This run uses the IHP SG13G2 PDK with a modified .lib file. The gates' delay, capacitance and power values were changed, so the results differ from those of the original IHP SG13G2. The other PDK files (.lef, .gds, wire RC) are unchanged.

==> src/rtl/mem_ctrl.sv <==
// -----------------------------------------------------------------------------
// mem_ctrl
// Bridges a byte-addressed CPU load/store port onto a 16-bit word-wide RAM.
// Byte loads extract and zero-extend one lane. Byte stores use a
// read-modify-write cycle, because the RAM is always written a full word at a
// time (ram_be is tied to 2'b11). A word access with addr[0]=1 is rejected with
// cpu_err and never touches the RAM.
//
// Ports
//   clk        in   clock, all state updates on rising edge
//   rst_n      in   asynchronous active-low reset
//   cpu_req    in   access request, sampled only while idle
//   cpu_we     in   1 = store, 0 = load
//   cpu_byte   in   1 = byte access, 0 = word access
//   cpu_addr   in   byte address, bit 0 selects the lane
//   cpu_wdata  in   store data (byte stores use [7:0])
//   cpu_rdata  out  registered load result, valid while cpu_ack = 1
//   cpu_ack    out  one-cycle completion pulse
//   cpu_err    out  misaligned word access, qualified by cpu_ack
//   busy       out  high whenever the FSM is not idle
//   ram_addr   out  RAM word address
//   ram_wdata  out  RAM write data
//   ram_be     out  RAM byte enables, always 2'b11
//   ram_we     out  RAM write strobe
//   ram_rdata  in   RAM read data, one cycle after ram_addr is sampled
// -----------------------------------------------------------------------------
module mem_ctrl #(
    parameter int AW = 16,
    parameter int DW = 16
) (
    input  logic          clk,
    input  logic          rst_n,
    input  logic          cpu_req,
    input  logic          cpu_we,
    input  logic          cpu_byte,
    input  logic [AW-1:0] cpu_addr,
    input  logic [DW-1:0] cpu_wdata,
    output logic [DW-1:0] cpu_rdata,
    output logic          cpu_ack,
    output logic          cpu_err,
    output logic          busy,
    output logic [AW-1:0] ram_addr,
    output logic [DW-1:0] ram_wdata,
    output logic [1:0]    ram_be,
    output logic          ram_we,
    input  logic [DW-1:0] ram_rdata
);

    typedef enum logic [2:0] {
        IDLE,
        RD,
        RD_WAIT,
        WR,
        RMW_RD,
        RMW_WAIT,
        RMW_WR
    } state_e;

    state_e        state_q, state_d;
    logic [AW-1:0] addr_q, addr_d;
    logic          byte_q, byte_d;
    logic [7:0]    wbyte_q, wbyte_d;
    logic [DW-1:0] rdata_q, rdata_d;
    logic          ack_q, ack_d;
    logic          err_q, err_d;
    // Doubles as the RMW merge buffer; holding it in a register also keeps
    // ram_wdata stable while idle.
    logic [DW-1:0] ram_wdata_q, ram_wdata_d;

    logic [7:0]    rd_lane;

    assign rd_lane = addr_q[0] ? ram_rdata[15:8] : ram_rdata[7:0];

    always_comb begin
        state_d     = state_q;
        addr_d      = addr_q;
        byte_d      = byte_q;
        wbyte_d     = wbyte_q;
        rdata_d     = rdata_q;
        ack_d       = 1'b0;
        err_d       = 1'b0;
        ram_wdata_d = ram_wdata_q;

        case (state_q)
            IDLE: begin
                if (cpu_req) begin
                    if (!cpu_byte && cpu_addr[0]) begin
                        // Misaligned word access: answer at once and leave
                        // the latched address (and so ram_addr) untouched.
                        ack_d = 1'b1;
                        err_d = 1'b1;
                    end else begin
                        addr_d  = cpu_addr;
                        byte_d  = cpu_byte;
                        wbyte_d = cpu_wdata[7:0];
                        if (!cpu_we) begin
                            state_d = RD;
                        end else if (!cpu_byte) begin
                            state_d     = WR;
                            ram_wdata_d = cpu_wdata;
                        end else begin
                            state_d = RMW_RD;
                        end
                    end
                end
            end
            RD: state_d = RD_WAIT;
            RD_WAIT: begin
                rdata_d = byte_q ? {{(DW-8){1'b0}}, rd_lane} : ram_rdata;
                ack_d   = 1'b1;
                state_d = IDLE;
            end
            WR: begin
                ack_d   = 1'b1;
                state_d = IDLE;
            end
            RMW_RD: state_d = RMW_WAIT;
            RMW_WAIT: begin
                // Replace only the addressed lane, keep the other as read.
                ram_wdata_d = addr_q[0] ? {wbyte_q, ram_rdata[7:0]}
                                        : {ram_rdata[15:8], wbyte_q};
                state_d     = RMW_WR;
            end
            RMW_WR: begin
                ack_d   = 1'b1;
                state_d = IDLE;
            end
            default: state_d = IDLE;
        endcase
    end

    always_ff @(posedge clk or negedge rst_n) begin
        if (!rst_n) begin
            state_q     <= IDLE;
            addr_q      <= '0;
            byte_q      <= 1'b0;
            wbyte_q     <= '0;
            rdata_q     <= '0;
            ack_q       <= 1'b0;
            err_q       <= 1'b0;
            ram_wdata_q <= '0;
        end else begin
            state_q     <= state_d;
            addr_q      <= addr_d;
            byte_q      <= byte_d;
            wbyte_q     <= wbyte_d;
            rdata_q     <= rdata_d;
            ack_q       <= ack_d;
            err_q       <= err_d;
            ram_wdata_q <= ram_wdata_d;
        end
    end

    assign cpu_rdata = rdata_q;
    assign cpu_ack   = ack_q;
    assign cpu_err   = err_q;
    assign busy      = (state_q != IDLE);
    assign ram_addr  = {1'b0, addr_q[AW-1:1]};
    assign ram_wdata = ram_wdata_q;
    assign ram_be    = 2'b11;
    // Decoded straight from the state register, so an asynchronous reset
    // kills a pending write in the same instant.
    assign ram_we    = (state_q == WR) || (state_q == RMW_WR);

endmodule

==> config.mk <==
export PLATFORM = ihp-sg13g2
export DESIGN_NAME = mem_ctrl
export DESIGN_NICKNAME = d
export VERILOG_FILES = /design/src/rtl/mem_ctrl.sv
export SDC_FILE = /design/constraint.sdc
export NUM_CORES = 1
export LEC_CHECK = 0
export ABC_CLOCK_PERIOD_IN_PS = 2070
export BUFFER_PORTS_ARGS = -buffer_cell sg13g2_buf_4
export CORE_ASPECT_RATIO = 2
export CORE_MARGIN = 20
export CORE_UTILIZATION = 35
export CTS_BUF_LIST = sg13g2_buf_8
export DETAILED_ROUTE_END_ITERATION = 8
export LIB_FILES = /design/modified/sg13g2_stdcell_typ_1p20V_25C.lib
export PLACE_DENSITY = 0.57
export SETUP_SLACK_MARGIN = 0.02
export SYNTH_ARGS = -nofsm -noshare
export SYNTH_HDL_FRONTEND = slang
export SYNTH_SLANG_ARGS = --single-unit
==> constraint.sdc <==
create_clock -name clk -period 2.07 [get_ports clk]
set_input_delay 0.207 -clock clk [delete_from_list [all_inputs] [get_ports clk]]
set_output_delay 0.207 -clock clk [all_outputs]
set_load 0.005 [all_outputs]
==> ihp-sg13g2_excerpts/config.mk <==
# Some lines of ihp-sg13g2/config.mk
# A value set with ?= is a default, which the design's own settings replace.
export DONT_USE_CELLS += \
sg13g2_lgcp_1 \
sg13g2_sighold \
sg13g2_slgcp_1 \
sg13g2_dfrbp_2
export CORE_MARGIN ?= 17.5
export PLACE_DENSITY ?= 0.65
export MIN_ROUTING_LAYER    ?= Metal2
export MAX_ROUTING_LAYER    ?= Metal5
==> ihp-sg13g2_excerpts/tech.lef <==
# Some lines of ihp-sg13g2/lef/sg13g2_tech.lef
LAYER Metal1
  TYPE ROUTING ;
  DIRECTION HORIZONTAL ;
  PITCH 0.42 ;
  WIDTH 0.16 ;
END Metal1
LAYER Metal2
  TYPE ROUTING ;
  DIRECTION VERTICAL ;
  PITCH 0.48 ;
  WIDTH 0.20 ;
END Metal2
LAYER Metal3
  TYPE ROUTING ;
  DIRECTION HORIZONTAL ;
  PITCH 0.42 ;
  WIDTH 0.20 ;
END Metal3
LAYER Metal4
  TYPE ROUTING ;
  DIRECTION VERTICAL ;
  PITCH 0.48 ;
  WIDTH 0.20 ;
END Metal4
LAYER Metal5
  TYPE ROUTING ;
  DIRECTION HORIZONTAL ;
  PITCH 0.42 ;
  WIDTH 0.20 ;
END Metal5
# Some lines of ihp-sg13g2/lef/sg13g2_stdcell.lef
SITE CoreSite
  CLASS CORE ;
  SIZE 0.48 BY 3.78 ;
END CoreSite
==> ihp-sg13g2_excerpts/setRC.tcl <==
# Some lines of ihp-sg13g2/setRC.tcl
# Resistance in kohm and capacitance in pF, per um of wire. Final timing uses extracted values instead.
set_layer_rc -layer Metal2 -resistance 2.53519E-03 -capacitance 1.69121E-04
set_layer_rc -layer Metal3 -resistance 1.54329E-03 -capacitance 1.82832E-04
set_layer_rc -layer Metal4 -resistance 6.31424E-04 -capacitance 1.66454E-04
set_layer_rc -layer Metal5 -resistance 6.84051E-04 -capacitance 8.57431E-05
set_wire_rc -signal -resistance 2.07259E-03 -capacitance 1.73072E-04
set_wire_rc -clock -resistance 2.48603E-03 -capacitance 1.44812E-04
==> ihp-sg13g2_excerpts/modified/cells.lib <==
/* Modified .lib (not the original IHP SG13G2 values) */
/* An excerpt, not the whole library; the values are the modified ones that the flow read. It holds,
   for a selection of cell families, the type with the most instances after synthesis of the first
   run. It also covers part of the worst setup path after layout of the first run. Delay tables are
   given for some arcs of that path, cut to the rows and columns near its slews and loads. Of an
   arc's conditions, only those that set its delay on the path are kept. Further tables are
   examples, with their first few index points only. Other cells, attributes and tables are omitted.
   */
/* /design/modified/sg13g2_stdcell_typ_1p20V_25C.lib (modified) */
library (sg13g2_stdcell_typ_1p20V_25C) {
  delay_model : table_lookup;
  capacitive_load_unit (1,pf);
  leakage_power_unit : "1pW";
  time_unit : "1ns";
  voltage_unit : "1V";
  nom_voltage : 1.2;
  power_lut_template (POWER_7x7ds1) {
    variable_1 : input_transition_time;
    variable_2 : total_output_net_capacitance;
  }
  lu_table_template (TIMING_DELAY_7x7ds1) {
    variable_1 : input_net_transition;
    variable_2 : total_output_net_capacitance;
  }
  power_lut_template (passive_POWER_7x1ds1) {
    variable_1 : input_transition_time;
  }
  cell (sg13g2_a22oi_1) {
    area : 10.8486;
    cell_leakage_power : 155.529;
    pin (Y) {
      direction : "output";
      function : "!((A1*A2)+(B1*B2))";
      timing () {
        related_pin : "A2";
        timing_sense : negative_unate;
        timing_type : combinational;
        when : "(A1 * B1)";
        cell_rise (TIMING_DELAY_7x7ds1) {
          index_1 ("0.0186, 0.0966");
          index_2 ("0.001, 0.0234");
          values ( \
            "0.0564801, 0.176796", \
            "0.0841222, 0.207875" \
          );
        }
      }
    }
    pin (A1) {
      direction : "input";
      capacitance : 0.00294843;
      rise_capacitance : 0.00292654;
      fall_capacitance : 0.00297032;
    }
    pin (A2) {
      direction : "input";
      capacitance : 0.00294091;
      rise_capacitance : 0.00298971;
      fall_capacitance : 0.00289211;
    }
    pin (B1) {
      direction : "input";
      capacitance : 0.00288598;
      rise_capacitance : 0.0030163;
      fall_capacitance : 0.00275567;
    }
    pin (B2) {
      direction : "input";
      capacitance : 0.00286462;
      rise_capacitance : 0.00292485;
      fall_capacitance : 0.0028044;
    }
  }
  cell (sg13g2_and4_1) {
    area : 14.5152;
    cell_leakage_power : 168.619;
    pin (X) {
      direction : "output";
      function : "(A*B*C*D)";
      timing () {
        related_pin : "B";
        timing_sense : positive_unate;
        timing_type : combinational;
        cell_rise (TIMING_DELAY_7x7ds1) {
          index_1 ("0.174, 0.3294, 0.6408");
          index_2 ("0.0234, 0.039, 0.0648, 0.108");
          values ( \
            "0.432798, 0.507163, 0.625754, 0.82153", \
            "0.497147, 0.572084, 0.691332, 0.887825", \
            "0.594461, 0.670113, 0.789132, 0.984936" \
          );
        }
      }
    }
    pin (A) {
      direction : "input";
      capacitance : 0.00225128;
      rise_capacitance : 0.00223858;
      fall_capacitance : 0.00226398;
    }
    pin (B) {
      direction : "input";
      capacitance : 0.002371;
      rise_capacitance : 0.00240375;
      fall_capacitance : 0.00233824;
    }
    pin (C) {
      direction : "input";
      capacitance : 0.00236663;
      rise_capacitance : 0.00240822;
      fall_capacitance : 0.00232504;
    }
    pin (D) {
      direction : "input";
      capacitance : 0.00237419;
      rise_capacitance : 0.00242475;
      fall_capacitance : 0.00232362;
    }
  }
  cell (sg13g2_buf_1) {
    area : 7.2576;
    cell_leakage_power : 156.65;
    pin (X) {
      direction : "output";
      function : "A";
    }
    pin (A) {
      direction : "input";
      capacitance : 0.00221812;
      rise_capacitance : 0.00224688;
      fall_capacitance : 0.00218937;
    }
  }
  cell (sg13g2_buf_4) {
    area : 14.5152;
    pin (X) {
      direction : "output";
      function : "A";
      timing () {
        related_pin : "A";
        timing_sense : positive_unate;
        timing_type : combinational;
        cell_rise (TIMING_DELAY_7x7ds1) {
          index_1 ("0.0966, 0.174, 0.3294");
          index_2 ("0.001, 0.0936, 0.156");
          values ( \
            "0.167717, 0.282137, 0.347389", \
            "0.211683, 0.329788, 0.394787", \
            "0.277164, 0.403264, 0.466619" \
          );
        }
      }
    }
    pin (A) {
      direction : "input";
      capacitance : 0.00362811;
      rise_capacitance : 0.00378202;
      fall_capacitance : 0.00347421;
    }
  }
  cell (sg13g2_dfrbpq_1) {
    area : 48.9888;
    cell_leakage_power : 1031.24;
    pin (Q) {
      direction : "output";
      function : "IQ";
      timing () {
        related_pin : "CLK";
        timing_sense : non_unate;
        timing_type : rising_edge;
        cell_fall (TIMING_DELAY_7x7ds1) {
          index_1 ("0.0186, 0.0966");
          index_2 ("0.0234, 0.039");
          values ( \
            "0.342954, 0.399719", \
            "0.404839, 0.461829" \
          );
        }
      }
    }
    pin (CLK) {
      direction : "input";
      capacitance : 0.00199417;
      rise_capacitance : 0.00213793;
      fall_capacitance : 0.00182645;
      internal_power () {
        rise_power (passive_POWER_7x1ds1) {
          index_1 ("0.0186, 0.0966, 0.174");
          values ( \
            "0.0132562, 0.0127926, 0.0128243" \
          );
        }
      }
    }
    pin (D) {
      direction : "input";
      capacitance : 0.00102213;
      rise_capacitance : 0.00101486;
      fall_capacitance : 0.0010294;
    }
    pin (RESET_B) {
      direction : "input";
      capacitance : 0.0036624;
      rise_capacitance : 0.00366954;
      fall_capacitance : 0.00365643;
    }
    ff (IQ,IQN) {
      clear : "RESET_B'";
      clocked_on : "CLK";
      next_state : "D";
    }
  }
  cell (sg13g2_inv_1) {
    area : 5.4432;
    cell_leakage_power : 118.446;
    pin (Y) {
      direction : "output";
      function : "!(A)";
      timing () {
        related_pin : "A";
        timing_sense : negative_unate;
        timing_type : combinational;
        cell_rise (TIMING_DELAY_7x7ds1) {
          index_1 ("0.0186, 0.0966, 0.174");
          index_2 ("0.001, 0.0234");
          values ( \
            "0.027968, 0.11546", \
            "0.0541734, 0.173235", \
            "0.0672646, 0.219001" \
          );
        }
      }
    }
    pin (A) {
      direction : "input";
      capacitance : 0.00252336;
      rise_capacitance : 0.0025689;
      fall_capacitance : 0.00247782;
    }
  }
  cell (sg13g2_mux2_1) {
    area : 18.144;
    cell_leakage_power : 421.24;
    pin (X) {
      direction : "output";
      function : "(!S*A0)+(S*A1)";
      timing () {
        related_pin : "A0";
        timing_sense : positive_unate;
        timing_type : combinational;
        cell_rise (TIMING_DELAY_7x7ds1) {
          index_1 ("0.0186, 0.0966, 0.174");
          index_2 ("0.001, 0.0234");
          values ( \
            "0.0956479, 0.181146", \
            "0.138643, 0.224544", \
            "0.167901, 0.254883" \
          );
        }
      }
      internal_power () {
        related_pin : "S";
        rise_power (POWER_7x7ds1) {
          index_1 ("0.0186, 0.0966");
          index_2 ("0.001, 0.0234, 0.039");
          values ( \
            "0.0103475, 0.0107814, 0.0108128", \
            "0.0102434, 0.0106553, 0.0107218" \
          );
        }
      }
    }
    pin (A0) {
      direction : "input";
      capacitance : 0.00216883;
      rise_capacitance : 0.00220195;
      fall_capacitance : 0.0021357;
    }
    pin (A1) {
      direction : "input";
      capacitance : 0.00225;
      rise_capacitance : 0.00228298;
      fall_capacitance : 0.00221701;
    }
    pin (S) {
      direction : "input";
      capacitance : 0.00393924;
      rise_capacitance : 0.00397534;
      fall_capacitance : 0.00390314;
    }
  }
  cell (sg13g2_nand2_1) {
    area : 7.2576;
    cell_leakage_power : 139.742;
    pin (Y) {
      direction : "output";
      function : "!(A*B)";
      timing () {
        related_pin : "A";
        timing_sense : negative_unate;
        timing_type : combinational;
        cell_rise (TIMING_DELAY_7x7ds1) {
          index_1 ("0.0186, 0.0966");
          index_2 ("0.001, 0.0234, 0.039");
          values ( \
            "0.0204462, 0.0781743, 0.117086", \
            "0.039335, 0.116562, 0.156862" \
          );
        }
      }
    }
    pin (A) {
      direction : "input";
      capacitance : 0.00253962;
      rise_capacitance : 0.00257632;
      fall_capacitance : 0.00250291;
    }
    pin (B) {
      direction : "input";
      capacitance : 0.00262075;
      rise_capacitance : 0.00272451;
      fall_capacitance : 0.00251698;
    }
  }
  cell (sg13g2_nor2_2) {
    area : 10.8864;
    pin (Y) {
      direction : "output";
      function : "!(A+B)";
      timing () {
        related_pin : "B";
        timing_sense : negative_unate;
        timing_type : combinational;
        cell_rise (TIMING_DELAY_7x7ds1) {
          index_1 ("0.0966, 0.174");
          index_2 ("0.001, 0.0234");
          values ( \
            "0.0830517, 0.21452", \
            "0.100055, 0.260197" \
          );
        }
      }
    }
    pin (A) {
      direction : "input";
      capacitance : 0.00609349;
      rise_capacitance : 0.00604548;
      fall_capacitance : 0.00614149;
    }
    pin (B) {
      direction : "input";
      capacitance : 0.00588454;
      rise_capacitance : 0.00603868;
      fall_capacitance : 0.00573039;
    }
  }
  cell (sg13g2_nor2b_1) {
    area : 9.072;
    cell_leakage_power : 276.147;
    pin (Y) {
      direction : "output";
      function : "!(A+!B_N)";
    }
    pin (A) {
      direction : "input";
      capacitance : 0.00306965;
      rise_capacitance : 0.00314725;
      fall_capacitance : 0.00299206;
    }
    pin (B_N) {
      direction : "input";
      capacitance : 0.00237923;
      rise_capacitance : 0.00241094;
      fall_capacitance : 0.00234753;
    }
  }
  cell (sg13g2_o21ai_1) {
    area : 9.072;
    cell_leakage_power : 182.362;
    pin (Y) {
      direction : "output";
      function : "!((A1+A2)*B1)";
      timing () {
        related_pin : "A1";
        timing_sense : negative_unate;
        timing_type : combinational;
        cell_rise (TIMING_DELAY_7x7ds1) {
          index_1 ("0.0186, 0.0966");
          index_2 ("0.001, 0.0234");
          values ( \
            "0.0895676, 0.29966", \
            "0.127767, 0.343083" \
          );
        }
      }
      internal_power () {
        related_pin : "B1";
        rise_power (POWER_7x7ds1) {
          index_1 ("0.0186, 0.0966");
          index_2 ("0.001, 0.0234");
          values ( \
            "0.00131187, 0.00170969", \
            "0.00119306, 0.00152686" \
          );
        }
      }
    }
    pin (A1) {
      direction : "input";
      capacitance : 0.00273096;
      rise_capacitance : 0.00280599;
      fall_capacitance : 0.00265593;
    }
    pin (A2) {
      direction : "input";
      capacitance : 0.00270589;
      rise_capacitance : 0.00285731;
      fall_capacitance : 0.00255446;
    }
    pin (B1) {
      direction : "input";
      capacitance : 0.0025998;
      rise_capacitance : 0.00267269;
      fall_capacitance : 0.00252691;
    }
  }
  cell (sg13g2_tiehi) {
    area : 7.2576;
    cell_leakage_power : 76.6473;
    pin (L_HI) {
      direction : "output";
      function : "1";
    }
  }
  cell (sg13g2_xor2_1) {
    area : 14.5152;
    cell_leakage_power : 201.451;
    pin (X) {
      direction : "output";
      function : "(A^B)";
      timing () {
        related_pin : "A";
        timing_sense : non_unate;
        timing_type : combinational;
        cell_rise (TIMING_DELAY_7x7ds1) {
          index_1 ("0.0186, 0.0966, 0.174");
          index_2 ("0.001, 0.0234, 0.039");
          values ( \
            "0.087502, 0.284094, 0.418739", \
            "0.130136, 0.333413, 0.468496", \
            "0.156226, 0.374929, 0.511143" \
          );
        }
      }
    }
    pin (A) {
      direction : "input";
      capacitance : 0.00603253;
      rise_capacitance : 0.00610433;
      fall_capacitance : 0.00596072;
    }
    pin (B) {
      direction : "input";
      capacitance : 0.00539239;
      rise_capacitance : 0.00547761;
      fall_capacitance : 0.00530717;
    }
  }
}
(results with the modified .lib)
### The excerpt's cells in the synthesized netlist of the first run

Cells by type
* dfrbpq_1: count 62, area 3037.3 µm²
* mux2_1: count 45, area 816.5 µm²
* buf_1: count 27, area 196.0 µm²
* nand2_1: count 26, area 188.7 µm²
* o21ai_1: count 25, area 226.8 µm²
* a22oi_1: count 14, area 151.9 µm²
* inv_1: count 4, area 21.8 µm²
* nor2b_1: count 2, area 18.1 µm²
* and4_1: count 1, area 14.5 µm²
* xor2_1: count 1, area 14.5 µm²
* nor2_2: count 1, area 10.9 µm²
* tiehi: count 1, area 7.3 µm²
* types not in the excerpt (15): count 63, area 747.5 µm²
* all cells: count 272, area 5451.7 µm²

### Cell delays on the worst setup path of the routed design of the first run

Extracted parasitics: loads include the wires, and delays are computed at the effective capacitance, not at the whole load.

* kind: reg-to-reg
* launch clock arrival: 0.3507 ns

Arc by arc
* dfrbpq_1: arc CLK -> Q, transitions rise -> fall, wire delay to the input 0.0000 ns, slew at the input 0.0416 ns, fanout 7, load capacitance 0.0320 pF, arc delay 0.3923 ns, arrival at the output 0.7430 ns
* nor2_2: arc B -> Y, transitions fall -> rise, wire delay to the input 0.0003 ns, slew at the input 0.1696 ns, fanout 6, load capacitance 0.0200 pF, arc delay 0.2332 ns, arrival at the output 0.9766 ns
* and4_1: arc B -> X, transitions rise -> rise, wire delay to the input 0.0002 ns, slew at the input 0.1978 ns, fanout 7, load capacitance 0.0440 pF, arc delay 0.5396 ns, arrival at the output 1.5164 ns
* buf_4: arc A -> X, transitions rise -> rise, wire delay to the input 0.0011 ns, slew at the input 0.3144 ns, fanout 8, load capacitance 0.0615 pF, arc delay 0.3515 ns, arrival at the output 1.8690 ns
* a21oi_1: arc A2 -> Y, transitions rise -> fall, wire delay to the input 0.0009 ns, slew at the input 0.1259 ns, fanout 1, load capacitance 0.0040 pF, arc delay 0.0865 ns, arrival at the output 1.9564 ns
* a22oi_1: arc A2 -> Y, transitions fall -> rise, wire delay to the input 0.0000 ns, slew at the input 0.0507 ns, fanout 1, load capacitance 0.0024 pF, arc delay 0.0754 ns, arrival at the output 2.0318 ns

* data arrival time: 2.0318 ns
* data required time: 2.2119 ns
* setup slack: 0.1801 ns

(results with the modified .lib)
==> results of run 1 <==
==> power by group <==
part,internal [mW],switching (mW)
clock network,0.702,0.295
registers,2.87,0.212
logic,1.09,0.535
==> area by class of cell <==
type                    instances  share of cell area
clock buffers                  17              0.0551
tie cells                       3             0.00299
multi-input cells             170               0.276
flip-flops and latches         62               0.418
inverters                       4             0.00299
clock inverters                 2             0.00150
repair buffers                137               0.243
==> registers in the layout, summed over array words and instances, names as in the netlist <==
register   flops
addr_q        16
cpu_rdata     16
ram_wdata     16
wbyte_q        8
state_q        3
byte_q         1
cpu_ack        1
cpu_err        1
==> critical path, stage by stage, from the launching register on <==
cell	delay, ps
dfrbpq_1	390
nor2_2	230
and4_1	540
buf_4	350
a21oi_1	90
a22oi_1	80
==> placed cells by master (no fill, tap or decap) <==
| master | netlist | routed |
|---|---|---|
| and2_1 | 1 | 1 |
| nor2b_1 | 2 | 2 |
| mux2_1 | 45 | 45 |
| nor2_1 | 2 | 2 |
| inv_1 | 4 | 6 |
| nor2b_2 | 1 | 1 |
| buf_8 | 5 | 18 |
| xor2_1 | 1 | 1 |
| nand3_1 | 1 | 1 |
| nand2b_1 | 24 | 24 |
| a21oi_1 | 11 | 11 |
| a22oi_1 | 14 | 14 |
| o21ai_1 | 25 | 25 |
| buf_2 | 1 | 3 |
| nor3_2 | 1 | 1 |
| nor2_2 | 1 | 1 |
| dfrbpq_1 | 62 | 62 |
| nand2_2 | 1 | 1 |
| and2_2 | 1 | 1 |
| tielo | 1 | 1 |
| nand2_1 | 26 | 26 |
| tiehi | 1 | 2 |
| buf_4 | 0 | 104 |
| a21oi_2 | 10 | 10 |
| and4_1 | 1 | 1 |
| nand4_1 | 2 | 2 |
| buf_1 | 27 | 29 |
==> layer usage <==
layer / vias up / global-route usage
Metal5: - / 0
Metal3: 23 / 0.0983
Metal4: 0 / 0.00196
Metal2: 970 / 0.151
Metal1: 1222 / -
==> cells by family (layout without fill, tap and decap cells) <==
family          after synthesis  after routing  share of synthesized area
compound gates               60             60                      0.114
simple gates                 64             64                      0.102
mux                          45             45                      0.150
flops                        62             62                      0.557
xor+xnor                      1              1                    0.00266
buf+inv                      38            160                     0.0716
other cells                   2              3                    0.00266
==> worst paths after layout <==
check,to,slack (ps)
min reg2reg,cpu_rdata[10],430
max in group asynchronous,addr_q[2],1210
max,ram_wdata[3],180
min in group asynchronous,state_q[1],180
min,cpu_rdata[11],90
max reg2reg,ram_wdata[3],180
==> impl_metrics.yaml, run 1 <==
routing:
  metal3RoutedLength_um: 5440
  metal4_length_um: 148
  first_pass_iters: 4
  ant_nets: 0
  finalWirelength_um: 12100
  topRoutingLayerUsed: "Metal4"
  route.detailed.drc: 0
  wl_metal2_um: 6540
  routedWlPerCell_um: 30.7
  drt_iter0_markers: 74
  routed_via_density: 5.61
  vias: 2215
floorplanning:
  taps: 0
  die_h_um: 217
  die_w_um: 128
  ioPinCount: 107
  die-area_sq_mm: 0.0278
  coreArea_sq_mm: 0.0149
  start_util: 0.365
  row_count: 45
placement:
  placed_cells: 376
  placed_cell_area_sq_mm: 0.00686
  io_buffers: 103
  finalWeightedCongestion: 0.531
  place_ws_ps: 188
  dp_hpwl_um: 9920
yosys:
  ys_ff_latch: 62
  syn-instance-count: 272
  synth.avg_cell_area_sq_um: 20.0
  yosysUniqueCellTypes: 27
  synthesis.area_sq_mm: 0.00545
  yosysWarnings: 1
  synth_ff_type: "dfrbpq_1"
  synth.most_common_cell: "dfrbpq_1"
  synth_common_cells: "dfrbpq_1, mux2_1, buf_1"
  netlist.area_leader.share: 0.557
  ys_seq_area_frac: 0.557
  synth_largest_area_cell: "dfrbpq_1"
  synth_area_leaders: "dfrbpq_1, mux2_1, o21ai_1"
clocking:
  clockRootBuffer: "buf_8"
  cts_setup_buffers: 0
  cts_sinks: 62
  cts_tree: "done"
  post_cts_resized: 0
  clock_path_buffers: 2
  cts_buffers: 17
  clock_latency_ps: 360
  hold_buffers: 0
  cts.clk_slew.worst_paths_ps: 40
  h-tree-depth: 4
worst_setup_path:
  crit_path_start_kind: "flip-flop"
  critical_path_required_ps: 2210
  worstSetupPathType: "reg -> reg"
  crit_start: "state_q[1]"
  reg2reg_depth: 5
  arrival_ps: 2030
  reg2reg_from: "state_q[1]"
  cp-end-kind: "flip-flop"
  cp_max_fo: 8
min_path:
  whs_path_depth: 3
  min-delay-start: "ram_rdata[11]"
  hold_class: "in -> reg"
grt:
  globalRoute.totalOverflow: 0
  antenna_found_initial: 0
  grt_max_degree: 17
  grt_pass1_vias: 2384
  groute.usage.overall: 0.0617
  grt_first_pass_wirelength_um: 17700
timing:
  setup_tns_ps: 0
  finalHoldViolations: 0
  finalClockSkew_ps: 6.63
  final_max_slew_viol_count: 0
  min_period_ps: 1890
  holdWs_ps: 92.9
  rsz0062_at_grt: "no"
  slew_headroom: 0.825
  worstMarginPinSlew_ps: 440
  post-route-period-util: 0.913
  fmax_ghz: 0.529
  setup_slack_ps: 180
  setup_viol: 0
  fanout_violations: 1
pwr:
  total_power_mw: 5.71
  ir_drop_uv: 7400
  power.leakage_nw: 743
  pwr_density_cell_mw_per_mm2: 785
finish:
  diodes: 0
  area_delta_synth_final_pct: 33.4
  seq_area_sq_mm: 0.00304
  instances_no_fill: 395
  final_util: 0.487
  nets: 448
  fin_area_sq_mm: 0.00727
  multi_input_comb_area_sq_mm: 0.00201
  final_layout_size_suffix_gt1_frac: 0.354
  num-fill-cells: 866
status:
  violations: "fanout limit"
  outcome: "finished, violations left"
flow_run:
  drv_cap: 0
No activity file was read; power rests on OpenSTA's default activity.
==> run 2: changes to the inputs <==
--- a/config.mk
+++ b/config.mk
@@ -5,6 +5,7 @@
 export SDC_FILE = /design/constraint.sdc
 export NUM_CORES = 1
 export LEC_CHECK = 0
+export ABC_AREA = 1
 export ABC_CLOCK_PERIOD_IN_PS = 2070
 export BUFFER_PORTS_ARGS = -buffer_cell sg13g2_buf_4
 export CORE_ASPECT_RATIO = 2
@@ -13,7 +14,7 @@
 export CTS_BUF_LIST = sg13g2_buf_8
 export DETAILED_ROUTE_END_ITERATION = 8
 export LIB_FILES = /design/modified/sg13g2_stdcell_typ_1p20V_25C.lib
-export PLACE_DENSITY = 0.57
+export PLACE_DENSITY = 0.56
 export SETUP_SLACK_MARGIN = 0.02
 export SYNTH_ARGS = -nofsm -noshare
 export SYNTH_HDL_FRONTEND = slang
(results with the modified .lib)
==> impl_metrics.yaml, run 2 <==
worst_setup_path:
  cp-end-kind: "flip-flop"
  arrival_ps: 1750
  path_common_cell: "buf_1"
  max_stage_delay_ps: 390
  worstPathCellList: "inv_4 > nand3_1 > inv_2 > nand2_1 > buf_1 > buf_1 > o21ai_1"
  worstSetupPathType: "reg -> reg"
  cp_max_fo: 7
  critical_path_required_ps: 2190
  r2r_slack_ps: 430
  crit_path_start_kind: "flip-flop"
  cp_slowest_cell: "dfrbpq_1"
clocking:
  hold_buffers: 0
  clock_latency_ps: 350
  h-tree-depth: 4
  cts_tree: "done"
  post_cts_resized: 0
  clock_path_buffers: 2
  clockRootBuffer: "buf_8"
  cts_setup_buffers: 0
  cts.clk_slew.worst_paths_ps: 40
  cts_buffers: 17
  cts_sinks: 62
routing:
  ant_nets: 0
  route.detailed.drc: 0
  first_pass_iters: 4
  drt_iter0_markers: 89
  finalWirelength_um: 13500
  routed_via_density: 5.23
  routedWlPerCell_um: 25.0
  vias: 2834
flow_run:
  drv_cap: 0
yosys:
  syn-instance-count: 416
  ys_seq_area_frac: 0.515
  synth_compound_area_frac: 0.0873
  synth.most_common_cell: "nand2_1"
  synth_area_leaders: "dfrbpq_1, nand2_1, o21ai_1"
  synthesis.area_sq_mm: 0.00590
  yosysUniqueCellTypes: 19
  yosysWarnings: 1
  synth-simple-area-share: 0.270
  synth_xor_xnor_area_share: 0
  synth_mux_area_frac: 0
  synth_common_cells: "nand2_1, dfrbpq_1, inv_1"
  synth_largest_area_cell: "dfrbpq_1"
  synth_comb_area_leader: "simple AND/OR/NAND/NOR gates"
  synth.avg_cell_area_sq_um: 14.2
  netlist.area_leader.share: 0.515
  ys_ff_latch: 62
  synth_ff_type: "dfrbpq_1"
grt:
  busiest_layer: "Metal2"
  globalRoute.totalOverflow: 0
  grt_first_pass_wirelength_um: 20600
  grt_pass1_vias: 2955
  groute.usage.overall: 0.0667
  use_metal4: 0
  grt_max_degree: 17
  antenna_found_initial: 0
  grtUsagemetal2: 0.177
  grtUsagemetal3: 0.0993
timing:
  setup_tns_ps: 0
  fmax_ghz: 0.610
  rsz0062_at_grt: "no"
  final_max_slew_viol_count: 0
  finalClockSkew_ps: 4.74
  fanout_violations: 1
  worstMarginPinSlew_ps: 342
  min_period_ps: 1640
  finalHoldViolations: 0
  setup_viol: 0
  slew_headroom: 0.864
  holdWs_ps: 84.6
  post-route-period-util: 0.791
floorplanning:
  die_h_um: 224
  die-area_sq_mm: 0.0295
  coreArea_sq_mm: 0.0162
  row_count: 47
  start_util: 0.364
  die_w_um: 132
  ioPinCount: 107
  taps: 0
pwr:
  ir_drop_uv: 10200
  total_power_mw: 5.60
  pwr_density_cell_mw_per_mm2: 727
  power.leakage_nw: 799
placement:
  io_buffers: 103
  placed_cell_area_sq_mm: 0.00728
  finalWeightedCongestion: 0.557
  placed_cells: 523
  dp_hpwl_um: 11500
min_path:
  hold_class: "in -> reg"
finish:
  area_delta_synth_final_pct: 30.4
  layout_commonest_cell: "nand2_1"
  instances_no_fill: 542
  diodes: 0
  final_layout_size_suffix_gt1_frac: 0.262
  num-fill-cells: 1019
  final_cell_mix: "nand2_1, buf_4, dfrbpq_1, inv_1, buf_1"
  fin_area_sq_mm: 0.00770
  nets: 595
status:
  violations: "fanout limit"
  outcome: "finished, violations left"
-- run 2: cell type report --
type | count | area [sq um] | share of cell area
sequential | 62 | 3040 | 0.395
timing repair buffer | 143 | 1790 | 0.232
multi-input combinational | 260 | 2110 | 0.274
tie | 3 | 21.8 | 0.00283
inverter | 55 | 328 | 0.0427
clock buffer | 17 | 401 | 0.0521
clock inverter | 2 | 10.9 | 0.00141
-- run 2: kinds of logic after synthesis --
family / Yosys count
other cells: 2
buf+inv: 92
compound gates: 55
simple gates: 205
flops: 62
-- run 2: report_power, final --
part / internal, mW / switching, mW
clock: 0.702 / 0.295
combinational: 0.842 / 0.704
sequential: 2.84 / 0.211
total: 4.39 / 1.21
-- run 2: final timing paths --
path / cells past startpoint / from / endpoint
min in group asynchronous: 1 / rst_n / ram_wdata[1]
hold / removal: 3 / ram_rdata[14] / cpu_rdata[6]
hold reg to reg: 2 / ram_wdata[9] / ram_wdata[9]
setup / recovery: 7 / state_q[1] / addr_q[6]
max in group asynchronous: 3 / rst_n / cpu_rdata[0]
setup reg to reg: 7 / state_q[1] / addr_q[6]
-- run 2: routing by layer --
layer | up-vias | wire [um]
Metal1 | 1578 | -
Metal2 | 1223 | 7560
Metal3 | 33 | 5620
Metal4 | 0 | 349
Metal5 | - | 0
-- run 2: worst max-delay path: cells and delay by family (launching register included) --
kind / cells / cell delay [ps]
buf+inv: 4 / 590
flops: 1 / 390
simple gates: 2 / 260
compound gates: 1 / 160
-- run 2: through the flow --
| step | util | setup WS, ps |
|---|---|---|
| 2_1_floorplan | - | 854 |
| 3_3_place_gp | 0.450 | 523 |
| 3_5_place_dp | 0.450 | 418 |
| 4_1_cts | 0.475 | 412 |
| 5_1_grt | 0.475 | 220 |
| 6_report | 0.475 | 432 |
==> run 3: changes to the inputs <==
--- a/config.mk
+++ b/config.mk
@@ -5,8 +5,8 @@
 export SDC_FILE = /design/constraint.sdc
 export NUM_CORES = 1
 export LEC_CHECK = 0
-export ABC_AREA = 1
-export ABC_CLOCK_PERIOD_IN_PS = 2070
+export ABC_AREA = 0
+export ABC_CLOCK_PERIOD_IN_PS = 1630
 export BUFFER_PORTS_ARGS = -buffer_cell sg13g2_buf_4
 export CORE_ASPECT_RATIO = 2
 export CORE_MARGIN = 20
@@ -14,7 +14,7 @@
 export CTS_BUF_LIST = sg13g2_buf_8
 export DETAILED_ROUTE_END_ITERATION = 8
 export LIB_FILES = /design/modified/sg13g2_stdcell_typ_1p20V_25C.lib
-export PLACE_DENSITY = 0.56
+export PLACE_DENSITY = 0.57
 export SETUP_SLACK_MARGIN = 0.02
 export SYNTH_ARGS = -nofsm -noshare
 export SYNTH_HDL_FRONTEND = slang
==> constraint.sdc (replaced) <==
create_clock -name clk -period 1.63 [get_ports clk]
set_input_delay 0.163 -clock clk [delete_from_list [all_inputs] [get_ports clk]]
set_output_delay 0.163 -clock clk [all_outputs]
set_load 0.005 [all_outputs]
(results with the modified .lib)
==> impl_metrics.yaml, run 3 (synthesis gave the netlist of run 1 again) <==
status:
  outcome: "finished, violations left"
  violations: "fanout limit"
worst_setup_path:
  reg2reg_from: "state_q[2]"
  max_stage_delay_ps: 330
  worstPathCellList: "nor2b_2 > and2_2 > nand2_2 > buf_2 > mux2_1"
  cp-end-kind: "flip-flop"
  cp_max_fo: 7
  critical_path_required_ps: 1790
  worstSetupPathType: "reg -> reg"
  crit_start: "state_q[2]"
  cp_slowest_cell: "dfrbpq_2"
  crit_path_start_kind: "flip-flop"
  arrival_ps: 1680
routing:
  finalWirelength_um: 12600
  routedWlPerCell_um: 30.9
  drt_iter0_markers: 83
  first_pass_iters: 4
  vias: 2315
  routed_via_density: 5.67
  route.detailed.drc: 0
  ant_nets: 0
pwr:
  power_frac_seq: 0.530
  pwr_density_cell_mw_per_mm2: 982
  switching_share: 0.184
  p_sw_mw: 1.36
  p_int_mw: 6.02
  clockPowerShare: 0.172
  power.leakage_nw: 732
  ir_drop_uv: 7490
  combPwrFrac: 0.297
clocking:
  clockRootBuffer: "buf_8"
  cts.clk_slew.worst_paths_ps: 40
  cts_tree: "done"
  cts_sinks: 62
  clock_path_buffers: 2
  h-tree-depth: 4
  hold_buffers: 0
  clock_latency_ps: 360
  cts_buffers: 17
grt:
  grt_max_degree: 17
  grt_pass1_vias: 2539
  busiest_layer: "Metal2"
  grt_first_pass_wirelength_um: 18600
  groute.usage.overall: 0.0653
  use_metal4: 0.00277
  grtUsagemetal2: 0.165
  globalRoute.totalOverflow: 0
  grtUsagemetal3: 0.100
  antenna_found_initial: 0
floorplanning:
  die_h_um: 217
  start_util: 0.365
  coreArea_sq_mm: 0.0149
  row_count: 45
  die-area_sq_mm: 0.0278
  taps: 0
  ioPinCount: 107
  die_w_um: 128
timing:
  rsz0062_at_grt: "no"
  min_period_ps: 1520
  worstMarginPinSlew_ps: 302
  finalClockSkew_ps: 6.23
  finalHoldViolations: 0
  setup_slack_ps: 113
  setup_viol: 0
  setup_tns_ps: 0
  slew_headroom: 0.880
  final_max_slew_viol_count: 0
  fmax_ghz: 0.659
  post-route-period-util: 0.931
  fanout_violations: 1
placement:
  dp_hpwl_um: 10400
  place_ws_ps: -53.6
  placed_cell_area_sq_mm: 0.00702
  io_buffers: 103
  finalWeightedCongestion: 0.536
finish:
  nets: 461
  num-fill-cells: 855
  fin_area_sq_mm: 0.00751
  layout_commonest_cell: "buf_4"
  final_cell_mix: "buf_4, dfrbpq_1, mux2_1, nand2_1, o21ai_1"
  final_layout_size_suffix_gt1_frac: 0.397
  area_delta_synth_final_pct: 37.7
  diodes: 0
flow_run:
  drv_cap: 0
min_path:
  min-delay-start: "cpu_wdata[14]"
  hold_class: "in -> reg"
## run 3: power groups by stage
| stage | Sequential [mW] | Clock (mW) | Combinational, mW |
|---|---|---|---|
| after global placement | 3.94 | 0 | 2.17 |
| after floorplan | 3.86 | 0 | 1.10 |
| after global routing | 3.98 | 1.37 | 2.39 |
| after CTS | 3.92 | 1.30 | 2.21 |
| after detailed placement | 3.95 | 0 | 2.19 |
| final | 3.91 | 1.27 | 2.19 |
## run 3: cell type report
type	count	area, sq um	share of cell area
Timing Repair Buffer	150	2000	0.266
Multi-Input combinational cell	170	2010	0.268
Clock inverter	2	10.9	0.00145
Sequential cell	62	3040	0.405
Clock buffer	17	401	0.0534
Inverter	4	23.6	0.00314
Tie cell	3	21.8	0.00290
## run 3: path summary, 6_finish.rpt
| path | to | slack (ps) | cells past startpoint |
|---|---|---|---|
| setup / recovery | wbyte_q[7] | 110 | 5 |
| max in group asynchronous | addr_q[7] | 820 | 3 |
| setup reg to reg | wbyte_q[7] | 110 | 5 |
| hold / removal | ram_wdata[14] | 50 | 3 |
| min in group asynchronous | state_q[2] | 140 | 1 |
| hold reg to reg | cpu_rdata[12] | 440 | 2 |
## run 3: worst max-delay path: cells and delay by family (launching register included)
family / cells / cell delay (ps)
flip-flops: 1 / 330
buffers and inverters: 1 / 230
AND/OR/NAND/NOR: 3 / 570
multiplexers: 1 / 190
## run 3: per-stage QoR
| stage | std cells | hold WS [ps] | power, mW | utilization |
|---|---|---|---|---|
| 3_5_place_dp | 384 | 418 | 6.14 | 0.470 |
| 4_1_cts | 405 | 28.5 | 7.43 | 0.499 |
| 2_1_floorplan | 273 | 289 | 4.96 | - |
| 5_1_grt | 408 | 14.5 | 7.74 | 0.502 |
| 3_3_place_gp | 384 | 413 | 6.11 | 0.470 |
| 6_report | 408 | 49.3 | 7.38 | 0.502 |
## run 3: per-layer routing
layer,part of all wire,wire length [um],vias to the layer above
Metal3,0.43,5390,44
Metal2,0.55,6980,1027
Metal5,0,0,-
Metal1,-,-,1244
Metal4,0.020,255,0
## run 3: timing repair
| action | 4_1_cts | 5_1_grt |
|---|---|---|
| endpoints found under the hold margin | 0 | 0 |
| gates resized for setup | 2 | 12 |
| setup buffers | 2 | 3 |
| cloned | 0 | 0 |
| pin swaps | 1 | 1 |
| endpoints found under the setup margin | 12 | 45 |
